**config.mk**
```make
export PLATFORM = asap7
export DESIGN_NAME = oam_dma_ctrl
export DESIGN_NICKNAME = d
export VERILOG_FILES = /design/src/rtl/oam_dma_ctrl.sv
export SDC_FILE = /design/constraint.sdc
export NUM_CORES = 1
export LEC_CHECK = 0
export ABC_AREA = 1
export BUFFER_PORTS_ARGS = -buffer_cell BUFx2_ASAP7_75t_R
export CORE_MARGIN = 2
export CORE_UTILIZATION = 40
export CORNER = TC
export CTS_CLUSTER_DIAMETER = 15
export DETAILED_ROUTE_END_ITERATION = 8
export PLACE_DENSITY = 0.63
export SYNTH_ARGS = -nofsm -noshare
export SYNTH_HDL_FRONTEND = slang
export SYNTH_SLANG_ARGS = --single-unit
```
**constraint.sdc**
```tcl
# times in ps, capacitances in fF
create_clock -name clk -period 380 [get_ports clk]
set_input_delay 57 -clock clk [delete_from_list [all_inputs] [get_ports clk]]
set_output_delay 57 -clock clk [all_outputs]
set_load 2 [all_outputs]
```
**src/rtl/oam_dma_ctrl.sv**
```systemverilog
// oam_dma_ctrl: arbitrates the CPU memory bus between the CPU core and an
// OAM DMA engine. A CPU write to DMA_REG_ADDR stalls the CPU and copies the
// 256 bytes of page {data, 8'h00} to OAM_DATA_ADDR, then hands the bus back.
//
// Bus handshake: there is no back-pressure on this bus. A strobe
// (mem_read_en / mem_write_en) is valid for exactly the cycle it is high.
// Read data is valid READ_LAT cycles after the read-strobe cycle, and the
// engine samples it in that cycle. cpu_stall is the only "not ready" signal
// toward the CPU; while it is high the CPU holds state and its bus requests
// are ignored.
module oam_dma_ctrl #(
  parameter logic [15:0] DMA_REG_ADDR  = 16'h4014,
  parameter logic [15:0] OAM_DATA_ADDR = 16'h2004,
  parameter int          READ_LAT      = 2
) (
  input  logic        clk,
  input  logic        rst,
  input  logic [15:0] cpu_addr,
  input  logic [7:0]  cpu_data_out,
  input  logic        cpu_write_en,
  input  logic        cpu_read_en,
  output logic        cpu_stall,
  output logic [15:0] mem_addr,
  output logic [7:0]  mem_data_out,
  output logic        mem_write_en,
  output logic        mem_read_en,
  input  logic [7:0]  mem_data_in,
  output logic        dma_busy,
  output logic        dma_done,
  output logic [2:0]  fsm_state
);

  typedef enum logic [2:0] {
    S_IDLE  = 3'd0,
    S_ALIGN = 3'd1,
    S_RD    = 3'd2,
    S_WAIT  = 3'd3,
    S_WR    = 3'd4,
    S_DONE  = 3'd5
  } state_t;

  // Countdown loaded in RD so WAIT lasts exactly READ_LAT cycles.
  localparam logic [2:0] WAIT_LOAD = 3'(READ_LAT - 1);

  state_t      state, state_n;
  logic [7:0]  page, page_n;
  logic [7:0]  idx, idx_n;
  logic [2:0]  wait_cnt, wait_n;
  logic [7:0]  latch, latch_n;

  // Registered DMA-side bus; only visible on mem_* outside IDLE.
  logic [15:0] dma_addr, dma_addr_n;
  logic [7:0]  dma_data, dma_data_n;
  logic        dma_we, dma_we_n;
  logic        dma_re, dma_re_n;

  logic        trigger;

  assign trigger   = cpu_write_en && (cpu_addr == DMA_REG_ADDR);
  assign fsm_state = state;

  // State register.
  always_ff @(posedge clk or negedge rst) begin
    if (!rst) state <= S_IDLE;
    else      state <= state_n;
  end

  // Next-state logic; retriggers outside IDLE are simply not looked at.
  always_comb begin
    state_n = state;
    case (state)
      S_IDLE:  if (trigger) state_n = S_ALIGN;
      S_ALIGN: state_n = S_RD;
      S_RD:    state_n = S_WAIT;
      S_WAIT:  if (wait_cnt == 3'd0) state_n = S_WR;
      S_WR:    state_n = (idx == 8'hFF) ? S_DONE : S_RD;
      S_DONE:  state_n = S_IDLE;
      default: state_n = S_IDLE;
    endcase
  end

  // Next values of the transfer registers (page, index, wait counter, data latch).
  always_comb begin
    page_n  = page;
    idx_n   = idx;
    wait_n  = wait_cnt;
    latch_n = latch;
    case (state)
      S_IDLE: begin
        if (trigger) begin
          page_n = cpu_data_out;
          idx_n  = 8'h00;
        end
      end
      S_RD:   wait_n = WAIT_LOAD;
      S_WAIT: begin
        if (wait_cnt == 3'd0) latch_n = mem_data_in;
        else                  wait_n  = wait_cnt - 3'd1;
      end
      // idx is only 8 bits, so the source never carries into the page byte.
      S_WR:   if (idx != 8'hFF) idx_n = idx + 8'd1;
      default: ;
    endcase
  end

  // DMA bus values for the state being entered, so they are registered
  // and appear on the bus in that state's cycle.
  always_comb begin
    dma_addr_n = 16'h0000;
    dma_data_n = 8'h00;
    dma_we_n   = 1'b0;
    dma_re_n   = 1'b0;
    case (state_n)
      S_RD: begin
        dma_addr_n = {page_n, idx_n};
        dma_re_n   = 1'b1;
      end
      S_WR: begin
        dma_addr_n = OAM_DATA_ADDR;
        dma_data_n = latch_n;
        dma_we_n   = 1'b1;
      end
      default: ;
    endcase
  end

  // Transfer registers and registered DMA bus; reset abandons any transfer.
  always_ff @(posedge clk or negedge rst) begin
    if (!rst) begin
      page     <= 8'h00;
      idx      <= 8'h00;
      wait_cnt <= 3'd0;
      latch    <= 8'h00;
      dma_addr <= 16'h0000;
      dma_data <= 8'h00;
      dma_we   <= 1'b0;
      dma_re   <= 1'b0;
    end else begin
      page     <= page_n;
      idx      <= idx_n;
      wait_cnt <= wait_n;
      latch    <= latch_n;
      dma_addr <= dma_addr_n;
      dma_data <= dma_data_n;
      dma_we   <= dma_we_n;
      dma_re   <= dma_re_n;
    end
  end

  // Output logic: CPU passes straight through in IDLE, DMA owns the bus otherwise.
  always_comb begin
    cpu_stall    = (state != S_IDLE);
    dma_busy     = (state != S_IDLE) && (state != S_DONE);
    dma_done     = (state == S_DONE);
    mem_addr     = dma_addr;
    mem_data_out = dma_data;
    mem_write_en = dma_we;
    mem_read_en  = dma_re;
    if (state == S_IDLE) begin
      mem_addr     = cpu_addr;
      mem_data_out = cpu_data_out;
      mem_write_en = cpu_write_en;
      mem_read_en  = cpu_read_en;
    end
  end

endmodule

```
==> summary.md, run 1 <==
| Metric | Value |
|---|---|
| Status | finished with violations |
| Failing checks | negative setup slack |
| Hold path depth | 2 |
| Total number of vias | 2719 |
| Clk pin slew, worst setup/hold paths | 46 ps |
| Pwr dens | 13380 nW/um2 |
| CTS Sinks | 48 |
| Initial drt markers | 92 |
| Peak VDD IR | 4.877 mV |
| Crit Path Class | reg -> out |
| Worst r2r path cells | 6 |
| Critical Path AT | 323 ps |
| 1st-pass router iterations | 3 |
| Top delay family on crit path | flip-flops |
| Root Buffer | BUFx2 |
| Die Width | 13.89 um |
| Final core occ | 0.5092 |
| Hold/Removal Path Class | in -> reg |
| IO buf count | 67 |
| CTS buffer count | 5 |
| H-tree depth reported by CTS | 2 |
| Antenna Cells | 0 |
| Slew Viols, Final | 0 |
| Largest stage delay, worst path | 86 ps |
| Residual DRC | 0 |
| Share of cells above drive strength 1 | 0.2537 |
| Final WL | 779 um |
| Total number of cells along the worst setup path | 5 |
| Detailed Place HPWL | 629.5 um |
| Worst slew pin tran | 218.9 ps |
| Post-synth cell types | 26 |
| CTS tree | built |
| Finished layout cell area | 48.64 um2 |
| Crit path max-delay cell type | DFFASRHQNx1 |
| Sequential area share after synthesis | 0.4648 |
| Crit. End Element | output port |
| Core ar. | 95.53 um2 |
| Latest clock arrival within the worst-skew pair | 58 ps |
| Final setup margin | -0.1608 ps |
| Max-cap violations | 0 |
| Post-CTS Setup Bufs | 0 |
| Global route overflow | 0 |
| Setup violators final | 2 |
| First-pass GRT wire length | 1279 um |
| Min cycle time layout | 380.2 ps |
| Startpoint types | flop |
| Initial Util | 0.4098 |
| Placed Instances | 462 |
| Fin crit share | 1.000 |
| Routed vias/inst | 5.736 |
| Row Count | 36 |
| CTS max path bufs | 2 |
| Synthesized area | 39.15 um2 |
| Number of global-route vias before repair | 2516 |
| Instance count of the mapped netlist | 284 |
| Leakage | 32.61 nW |
| Number of synthesized register bits | 48 |
| Crit-path cells | AND3x1 > BUFx10 > NOR2x1 > AO21x1 > BUFx2 |
| Average wire per cell in the routed design | 1.643 um |
| Rel. slew slack | 0.3161 |
| Gr usage total | 0.04980 |
| GP Congestion | 0.5255 |
| CP max FO | 64 |
| Worst Clk Skew | 5.550 ps |
| Routed Antenna Nets | 0 |
| Non-Filler Instances | 474 |
| TNS Setup | -0.2815 ps |
| Endpoints failing hold | 0 |
| Largest net degree at the start of global routing | 65 |
| Max Clk Rate | 2630 MHz |
| Die Y | 13.89 um |
| Area Overhead vs Synth | 24.25% |
| Worst hold slack | 5.008 ps |
| Full die area | 193.0 um2 |
| Nets | 437 |
| Number of buffers and inverters on the critical path | 2 |
| Synth warnings | 1 |
| Io pins | 68 |
| Worst Path Required | 323 ps |
| Mean Syn Cell Area | 0.1378 um2 |
| Placed Area | 47.46 um2 |
worst paths after layout:
kind / from / to / slack, ps
max in group asynchronous: rst / fsm_state[1]$_DFF_PN0_ / 300
worst max register to register: fsm_state[1]$_DFF_PN0_ / dma_addr[0]$_DFF_PN0_ / 63
worst min register to register: wait_cnt[1]$_DFFE_PN0P_ / wait_cnt[1]$_DFFE_PN0P_ / 57
worst min-delay path: mem_data_in[1] / dma_data[1]$_DFF_PN0_ / 5
worst max-delay path: fsm_state[1]$_DFF_PN0_ / mem_addr[7] / -0.2
min in group asynchronous: rst / dma_addr[1]$_DFF_PN0_ / 31
placed cells by master (no fill, tap or decap), drive strengths merged:
cell / n
BUF: 78
NOR2: 52
DFFASRHQN: 48
TIEHI: 48
AO21: 43
NAND2: 39
INV: 37
AOI21: 15
AND3: 13
OAI21: 6
AND2: 6
OA21: 5
NOR3: 4
NAND3: 2
AND5: 1
OR3: 1
OA22: 1
AOI211: 1
OAI22: 1
CKINVDC: 1
through the flow:
step / setup slack (ps) / power, mW
4_1_cts: 6.005 / 0.6567
2_1_floorplan: 89.40 / 0.5170
3_5_place_dp: 76.87 / 0.5912
6_report: -0.1608 / 0.6509
3_3_place_gp: 76.02 / 0.5891
5_1_grt: -8.734 / 0.6831
timing repair:
item                       4_1_cts  5_1_grt
resized for setup                0        2
setup endpoints to repair        0       24
hold endpoints to repair         0        4
hold buffers                     0        4
registers in the layout, summed over array words and instances, names as in the netlist:
name	count
dma_data	8
fsm_state	3
idx	8
dma_we	1
dma_addr	16
page	8
dma_re	1
wait_cnt	3
layout make-up:
cell class / count / area (um2)
clock buffers: 5 / 0.3645
well taps: 72 / 2.100
repair buffers: 73 / 5.468
flip-flops and latches: 48 / 18.20
clock inverters: 3 / 0.4666
multi-input cells: 190 / 18.33
fillers: 538 / 46.89
tie cells: 48 / 2.100
inverters: 35 / 1.618
kinds of logic (layout without fill, tap and decap cells):
logic type,Yosys count,after routing,share of synthesized area
compound gates,72,72,0.1836
buf+inv,45,116,0.06592
other cells,1,48,0.001117
flops,48,48,0.4648
simple gates,118,118,0.2845
power breakdown:
| group | switching [mW] | internal, mW |
|---|---|---|
| clock network | 0.0515 | 0.0179 |
| logic | 0.221 | 0.156 |
| registers | 0.0247 | 0.180 |
| total | 0.297 | 0.353 |
metal layers:
metal  wire, um  up-vias  track usage  part of all wire
M5           36        0      0.01726             0.046
M7            0        -            0                 0
M2          317     1459       0.1127              0.41
M6            0        0            0                 0
M4           68       39      0.02132             0.087
M1            -     1089            -                 -
M3          356      132      0.09326              0.46
synthesized netlist by cell type, drive strengths merged:
| cell | number | area [um2] |
|---|---|---|
| AND2 | 6 | 0.5832 |
| AND3 | 13 | 1.137 |
| AND5 | 1 | 0.1166 |
| AO21 | 43 | 3.762 |
| AOI21 | 15 | 1.750 |
| AOI211 | 1 | 0.1750 |
| BUF | 10 | 0.9623 |
| DFFASRHQN | 48 | 18.20 |
| INV | 35 | 1.618 |
| NAND2 | 39 | 3.528 |
| NAND3 | 2 | 0.3208 |
| NOR2 | 52 | 4.724 |
| NOR3 | 4 | 0.6415 |
| OA21 | 5 | 0.5103 |
| OA22 | 1 | 0.1458 |
| OAI21 | 6 | 0.6998 |
| OAI22 | 1 | 0.1458 |
| OR3 | 1 | 0.08748 |
| TIEHI | 1 | 0.04374 |
Note: power is estimated with default switching activity, not from simulation.
==> inputs of run 2 (changes only) <==
PLACE_DENSITY = 0.72   (was 0.63)
REMOVE_ABC_BUFFERS = 1   (was default)
==> summary.md, run 2 (synthesized netlist as in run 1, its figures left out) <==
| Metric | Value |
|---|---|
| Crit. End Element | output port (unchanged) |
| Leakage | 32.66 nW (was 32.61 nW) |
| Io pins | 68 (unchanged) |
| CTS Sinks | 48 (unchanged) |
| Combinational Power Share | 0.586 (was 0.579) |
| Clk pin slew, worst setup/hold paths | 44 ps (was 46 ps) |
| Placed Instances | 462 (unchanged) |
| Area Overhead vs Synth | 23.99% (was 24.25%) |
| Nets | 435 (was 437) |
| P_int | 356.6 uW (was 353.5 uW) |
| Number of buffers and inverters on the critical path | 2 (unchanged) |
| CP max FO | 61 (was 64) |
| Number of global-route vias before repair | 2535 (was 2516) |
| RSZ-0062 raised after global routing | false |
| Startpoint types | flop (unchanged) |
| Total number of vias | 2679 (was 2719) |
| M3 wire length | 353 um (was 356 um) |
| Largest net degree at the start of global routing | 62 (was 65) |
| Full die area | 193.0 um2 (unchanged) |
| Slew Viols, Final | 0 (unchanged) |
| Antenna Cells | 0 (unchanged) |
| Root Buffer | BUFx2 (unchanged) |
| Crit Path Class | reg -> out (unchanged) |
| M4 WL | 62 um (was 68 um) |
| Final WL | 751 um (was 779 um) |
| Pwr dens | 13450 nW/um2 (was 13380 nW/um2) |
| Total design power | 652.7 uW (was 650.9 uW) |
| Worst Path Required | 323 ps (about the same) |
| Commonest non-fill, non-tap cell in the layout | BUFx2 (unchanged) |
| Clock Power Share | 0.105 (was 0.107) |
| Fin crit share | 0.9731 (was 1.000) |
| WL M2 | 284 um (was 317 um) |
| GP Congestion | 0.5459 (was 0.5255) |
| Endpoints failing hold | 0 (unchanged) |
| Min cycle time layout | 369.8 ps (was 380.2 ps) |
| Non-Filler Instances | 472 (was 474) |
| Reg power frac | 0.309 (was 0.315) |
| Row Count | 36 (unchanged) |
| Residual DRC | 0 (unchanged) |
| CTS buffer count | 5 (unchanged) |
| Most frequent cells in the layout | 72 x BUFx2, 49 x NOR2x1, 48 x DFFASRHQNx1, 48 x TIEHIx1, 43 x AO21x1 (was 76 x BUFx2, 49 x NOR2x1, 48 x DFFASRHQNx1, 48 x TIEHIx1, 43 x AO21x1) |
| CTS tree | built (unchanged) |
| Global route overflow | 0 (unchanged) |
| CTS max path bufs | 2 (unchanged) |
| Top delay family on crit path | flip-flops (unchanged) |
| Initial drt markers | 40 (was 92) |
| Setup violators final | 0 (was 2) |
| Fill cells | 533 (was 538) |
| Initial Util | 0.4098 (unchanged) |
| Largest stage delay, worst path | 75 ps (was 86 ps) |
| Largest register FFs | 16 (unchanged) |
| Routed Antenna Nets | 0 (unchanged) |
| Die Y | 13.89 um (unchanged) |
| Peak VDD IR | 5.976 mV (was 4.877 mV) |
| Routed vias/inst | 5.676 (was 5.736) |
| Crit path max-delay cell type | DFFASRHQNx1 (unchanged) |
| Latest clock arrival within the worst-skew pair | 58 ps (about the same) |
| Average wire per cell in the routed design | 1.591 um (was 1.643 um) |
| Core ar. | 95.53 um2 (unchanged) |
| H-tree depth reported by CTS | 2 (unchanged) |
| IO buf count | 67 (unchanged) |
| Hold/Removal Path Class | in -> reg (unchanged) |
| Switch share | 0.4536 (was 0.4569) |
| Hold Buf Count CTS | 0 (unchanged) |
| Max-cap violations | 0 (unchanged) |
| Share of cells above drive strength 1 | 0.2525 (was 0.2537) |
| Die Width | 13.89 um (unchanged) |
| Crit-path cells | AND3x2 > BUFx10 > NOR2x1 > AO21x1 > BUFx2 (was AND3x1 > BUFx10 > NOR2x1 > AO21x1 > BUFx2) |
| 1st-pass router iterations | 4 (was 3) |
| Worst Clk Skew | 6.087 ps (was 5.550 ps) |
| Max Clk Rate | 2704 MHz (was 2630 MHz) |
| Detailed Place HPWL | 618.3 um (was 629.5 um) |
| Rel. slew slack | 0.3075 (was 0.3161) |
| Sw Pwr | 296.1 uW (was 297.4 uW) |
| Worst slew pin tran | 221.6 ps (was 218.9 ps) |
| Status | complete, no violations (was finished with violations) |
| Critical Path AT | 313 ps (was 323 ps) |
| Most flops, register | dma_addr (unchanged) |
| Gr usage total | 0.04831 (was 0.04980) |
| First-pass GRT wire length | 1255 um (was 1279 um) |
[run 2: final timing paths]
path                                                end                     from  slack, ps  cells after the start
worst max-delay path                        mem_addr[3]   fsm_state[2]$_DFF_PN0_         10                      5
min in group asynchronous              idx[2]$_DFF_PN0_                      rst         27                      1
worst min-delay path              dma_data[6]$_DFF_PN0_           mem_data_in[6]          5                      2
worst min register to register  wait_cnt[1]$_DFFE_PN0P_  wait_cnt[1]$_DFFE_PN0P_         57                      1
max in group asynchronous         dma_data[5]$_DFF_PN0_                      rst        298                      1
worst max register to register    dma_addr[3]$_DFF_PN0_         idx[0]$_DFF_PN0_         72                      8
[run 2: timing repair]
item	in CTS	in global routing
resized for setup	0	1
setup buffers	1	1
pin swaps	0	0
hold endpoints to repair	0	0
endpoints found under the setup margin	1	25
[run 2: through the flow]
stage	hold WS (ps)	worst slack (ps)	utilization	instance area [um2]	TNS, ps
6_report	5.435	10.24	0.5081	48.54	0
3_3_place_gp	58.71	78.16	0.4974	47.52	0
2_1_floorplan	35.84	-158.5	-	40.24	-6214
5_1_grt	1.630	3.990	0.5081	48.54	0
4_1_cts	4.374	5.274	0.5070	48.43	0
3_5_place_dp	58.90	73.17	0.4974	47.52	0
[run 2: area by class of cell]
type | instances | area (um2) | share of cell area
clock buffers | 5 | 0.3645 | 0.007510
clock inverters | 3 | 0.4666 | 0.009613
inverters | 35 | 1.618 | 0.03334
multi-input cells | 190 | 18.34 | 0.3779
flip-flops and latches | 48 | 18.20 | 0.3749
well taps | 72 | 2.100 | 0.04326
tie cells | 48 | 2.100 | 0.04326
repair buffers | 71 | 5.351 | 0.1102
[run 2: per-layer routing]
| metal | share of wire | vias to the layer above | track usage |
|---|---|---|---|
| M4 | 0.083 | 51 | 0.01848 |
| M7 | 0 | - | 0 |
| M3 | 0.47 | 135 | 0.09372 |
| M5 | 0.067 | 2 | 0.02370 |
| M1 | - | 1085 | - |
| M6 | 0 | 2 | 0 |
| M2 | 0.38 | 1404 | 0.1013 |
[run 2: worst reg2reg max path: stages (launching register included)]
cell	delay [ps]
DFFASRHQNx1	76
NOR2x1	24
NAND2x1	23
NOR2x1	30
NAND2x1	30
NOR2x1	21
NOR2x2	18
NAND2x2	40
AOI21x1	28
[run 2: power by group through the flow]
stage | registers [mW] | clock network, mW | logic [mW]
floorplan | 0.210 | 0 | 0.279
global placement | 0.210 | 0 | 0.379
detailed placement | 0.209 | 0 | 0.382
CTS | 0.203 | 0.0700 | 0.386
global route | 0.204 | 0.0740 | 0.407
finish | 0.202 | 0.0684 | 0.383
==> inputs of run 3 (changes only) <==
HOLD_SLACK_MARGIN = 6.0   (was default)
==> summary.md, run 3 (synthesized netlist as in run 1, its figures left out) <==
| Metric | Value |
|---|---|
| Worst hold slack | 18.33 ps (was 5.435 ps) |
| Fin crit share | 0.9651 (was 0.9731) |
| Status | complete, no violations (unchanged) |
| Hold path startpoint | cpu_data_out[4] (was mem_data_in[6]) |
| CTS tree | built (unchanged) |
| Worst Clk Skew | 5.990 ps (was 6.087 ps) |
| Routed Antenna Nets | 0 (unchanged) |
| Average wire per cell in the routed design | 1.569 um (was 1.591 um) |
| Latest clock arrival within the worst-skew pair | 58 ps (about the same) |
| Total design power | 654.3 uW (was 652.7 uW) |
| Area Overhead vs Synth | 25.48% (was 23.99%) |
| 1st-pass router iterations | 4 (unchanged) |
| Final WL | 753 um (was 751 um) |
| CP max FO | 61 (unchanged) |
| GRT M4 Usage | 0.01665 (was 0.01848) |
| Leakage | 33.20 nW (was 32.66 nW) |
| Peak VDD IR | 5.992 mV (was 5.976 mV) |
| Die Y | 13.89 um (unchanged) |
| Worst reg2reg path endpoint | dma_addr[3]$_DFF_PN0_ (unchanged) |
| Nets | 443 (was 435) |
| Worst r2r path cells | 8 (unchanged) |
| H-tree depth reported by CTS | 2 (unchanged) |
| IO buf count | 67 (unchanged) |
| Residual DRC | 0 (unchanged) |
| Pwr dens | 13320 nW/um2 (was 13450 nW/um2) |
| Antenna Cells | 0 (unchanged) |
| FF-to-FF Start | idx[0]$_DFF_PN0_ (unchanged) |
| Largest net degree at the start of global routing | 62 (unchanged) |
| Global route overflow | 0 (unchanged) |
| Io pins | 68 (unchanged) |
| Slew Viols, Final | 0 (unchanged) |
| Critical Path AT | 310 ps (was 313 ps) |
| Gr usage total | 0.04834 (was 0.04831) |
| CTS Sinks | 48 (unchanged) |
| Crit. End Element | output port (unchanged) |
| TNS Setup | 0 ps (unchanged) |
| Share of cells above drive strength 1 | 0.2672 (was 0.2525) |
| Full die area | 193.0 um2 (unchanged) |
| GP Congestion | 0.5459 (unchanged) |
| Startpoint types | flop (unchanged) |
| Core ar. | 95.53 um2 (unchanged) |
| Most frequent cells in the layout | 80 x BUFx2, 49 x NOR2x1, 48 x DFFASRHQNx1, 48 x TIEHIx1, 43 x AO21x1 (was 72 x BUFx2, 49 x NOR2x1, 48 x DFFASRHQNx1, 48 x TIEHIx1, 43 x AO21x1) |
| Reg-to-reg setup timing slack | 72 ps (about the same) |
| First-pass GRT wire length | 1259 um (was 1255 um) |
| Final setup margin | 13.27 ps (was 10.24 ps) |
| RSZ-0062 raised after global routing | false (unchanged) |
| Root Buffer | BUFx2 (unchanged) |
| Placed Instances | 462 (unchanged) |
| Number of global-route vias before repair | 2552 (was 2535) |
| Setup violators final | 0 (unchanged) |
| Detailed Place HPWL | 618.3 um (unchanged) |
| Clk pin slew, worst setup/hold paths | 49 ps (was 44 ps) |
| Initial Util | 0.4098 (unchanged) |
| Worst slew pin tran | 218.1 ps (was 221.6 ps) |
| Crit Path Class | reg -> out (unchanged) |
| Non-Filler Instances | 480 (was 472) |
| Setup WS pre-CTS | 73.17 ps (unchanged) |
| Die Width | 13.89 um (unchanged) |
| CTS buffer count | 5 (unchanged) |
| Endpoints failing hold | 0 (unchanged) |
| M3 track demand over resource | 0.09418 (was 0.09372) |
| Most flops, register | dma_addr (unchanged) |
| Max-cap violations | 0 (unchanged) |
| Min cycle time layout | 366.7 ps (was 369.8 ps) |
| Initial drt markers | 41 (was 40) |
| GR peak layer | M2 (unchanged) |
| Largest register FFs | 16 (unchanged) |
| Total number of vias | 2721 (was 2679) |
| Routed vias/inst | 5.669 (was 5.676) |
| GR M2 Demand/Resource | 0.1025 (was 0.1013) |
| Row Count | 36 (unchanged) |
| Hold worst-path end | page[4]$_DFF_PN0_ (was dma_data[6]$_DFF_PN0_) |
| Max Clk Rate | 2727 MHz (was 2704 MHz) |
| Hold path depth | 3 (was 2) |
| CTS max path bufs | 2 (unchanged) |
| Rel. slew slack | 0.3185 (was 0.3075) |
| Commonest non-fill, non-tap cell in the layout | BUFx2 (unchanged) |
| Worst Path Required | 323 ps (about the same) |
| Hold/Removal Path Class | in -> reg (unchanged) |
## run 3: changes by cell type in the layout (fill, tap and decap cells not counted), sizes merged
cell	change
BUF	+8
## run 3: where the power goes
part | internal (mW) | total (mW) | switching (mW)
registers | 0.180 | 0.202 | 0.0217
clock network | 0.0178 | 0.0683 | 0.0505
logic | 0.160 | 0.384 | 0.224
total | 0.358 | 0.654 | 0.297
## run 3: worst max-delay path by stage
| stage | startpoint | endpoint | slack (ps) | cells after the start |
|---|---|---|---|---|
| floorplan | fsm_state[0]$_DFF_PN0_ | page[0]$_DFF_PN0_ | -158 | 5 |
| finish | fsm_state[2]$_DFF_PN0_ | mem_addr[3] | 13 | 5 |
| CTS | fsm_state[2]$_DFF_PN0_ | mem_addr[9] | 5 | 5 |
| global route | fsm_state[2]$_DFF_PN0_ | mem_addr[2] | 4 | 5 |
| detailed placement | fsm_state[1]$_DFF_PN0_ | mem_addr[9] | 73 | 5 |
| global placement | idx[0]$_DFF_PN0_ | dma_addr[11]$_DFF_PN0_ | 78 | 8 |
## run 3: metal layers
metal	wire length [um]	share of wire
M7	0	0
M3	353	0.47
M6	0	0
M4	58	0.077
M5	50	0.066
M2	291	0.39
## run 3: cell type report
| class | instances | area, um2 |
|---|---|---|
| fillers | 529 | 46.41 |
| multi-input cells | 190 | 18.34 |
| flip-flops and latches | 48 | 18.20 |
| repair buffers | 79 | 5.934 |
| well taps | 72 | 2.100 |
| tie cells | 48 | 2.100 |
| inverters | 35 | 1.618 |
| clock inverters | 3 | 0.4666 |
| clock buffers | 5 | 0.3645 |
## run 3: repair_timing
item | in CTS | in global routing
hold buffers | 8 | 0
setup endpoints to repair | 1 | 25
gates resized for setup | 0 | 1
endpoints found under the hold margin | 8 | 0
setup buffers | 1 | 1
## run 3: worst max-delay path: stages, from the launching register on
cell and delay (ps):
DFFASRHQNx1 75, AND3x2 45, BUFx10 37, NOR2x1 22, AO21x1 25, BUFx2 22
## run 3: metrics by stage
stage	instance area (um2)	utilization
after floorplan	40.24	-
after global placement	47.52	0.4974
after detailed placement	47.52	0.4974
after CTS	49.02	0.5131
after global routing	49.12	0.5142
final	49.12	0.5142
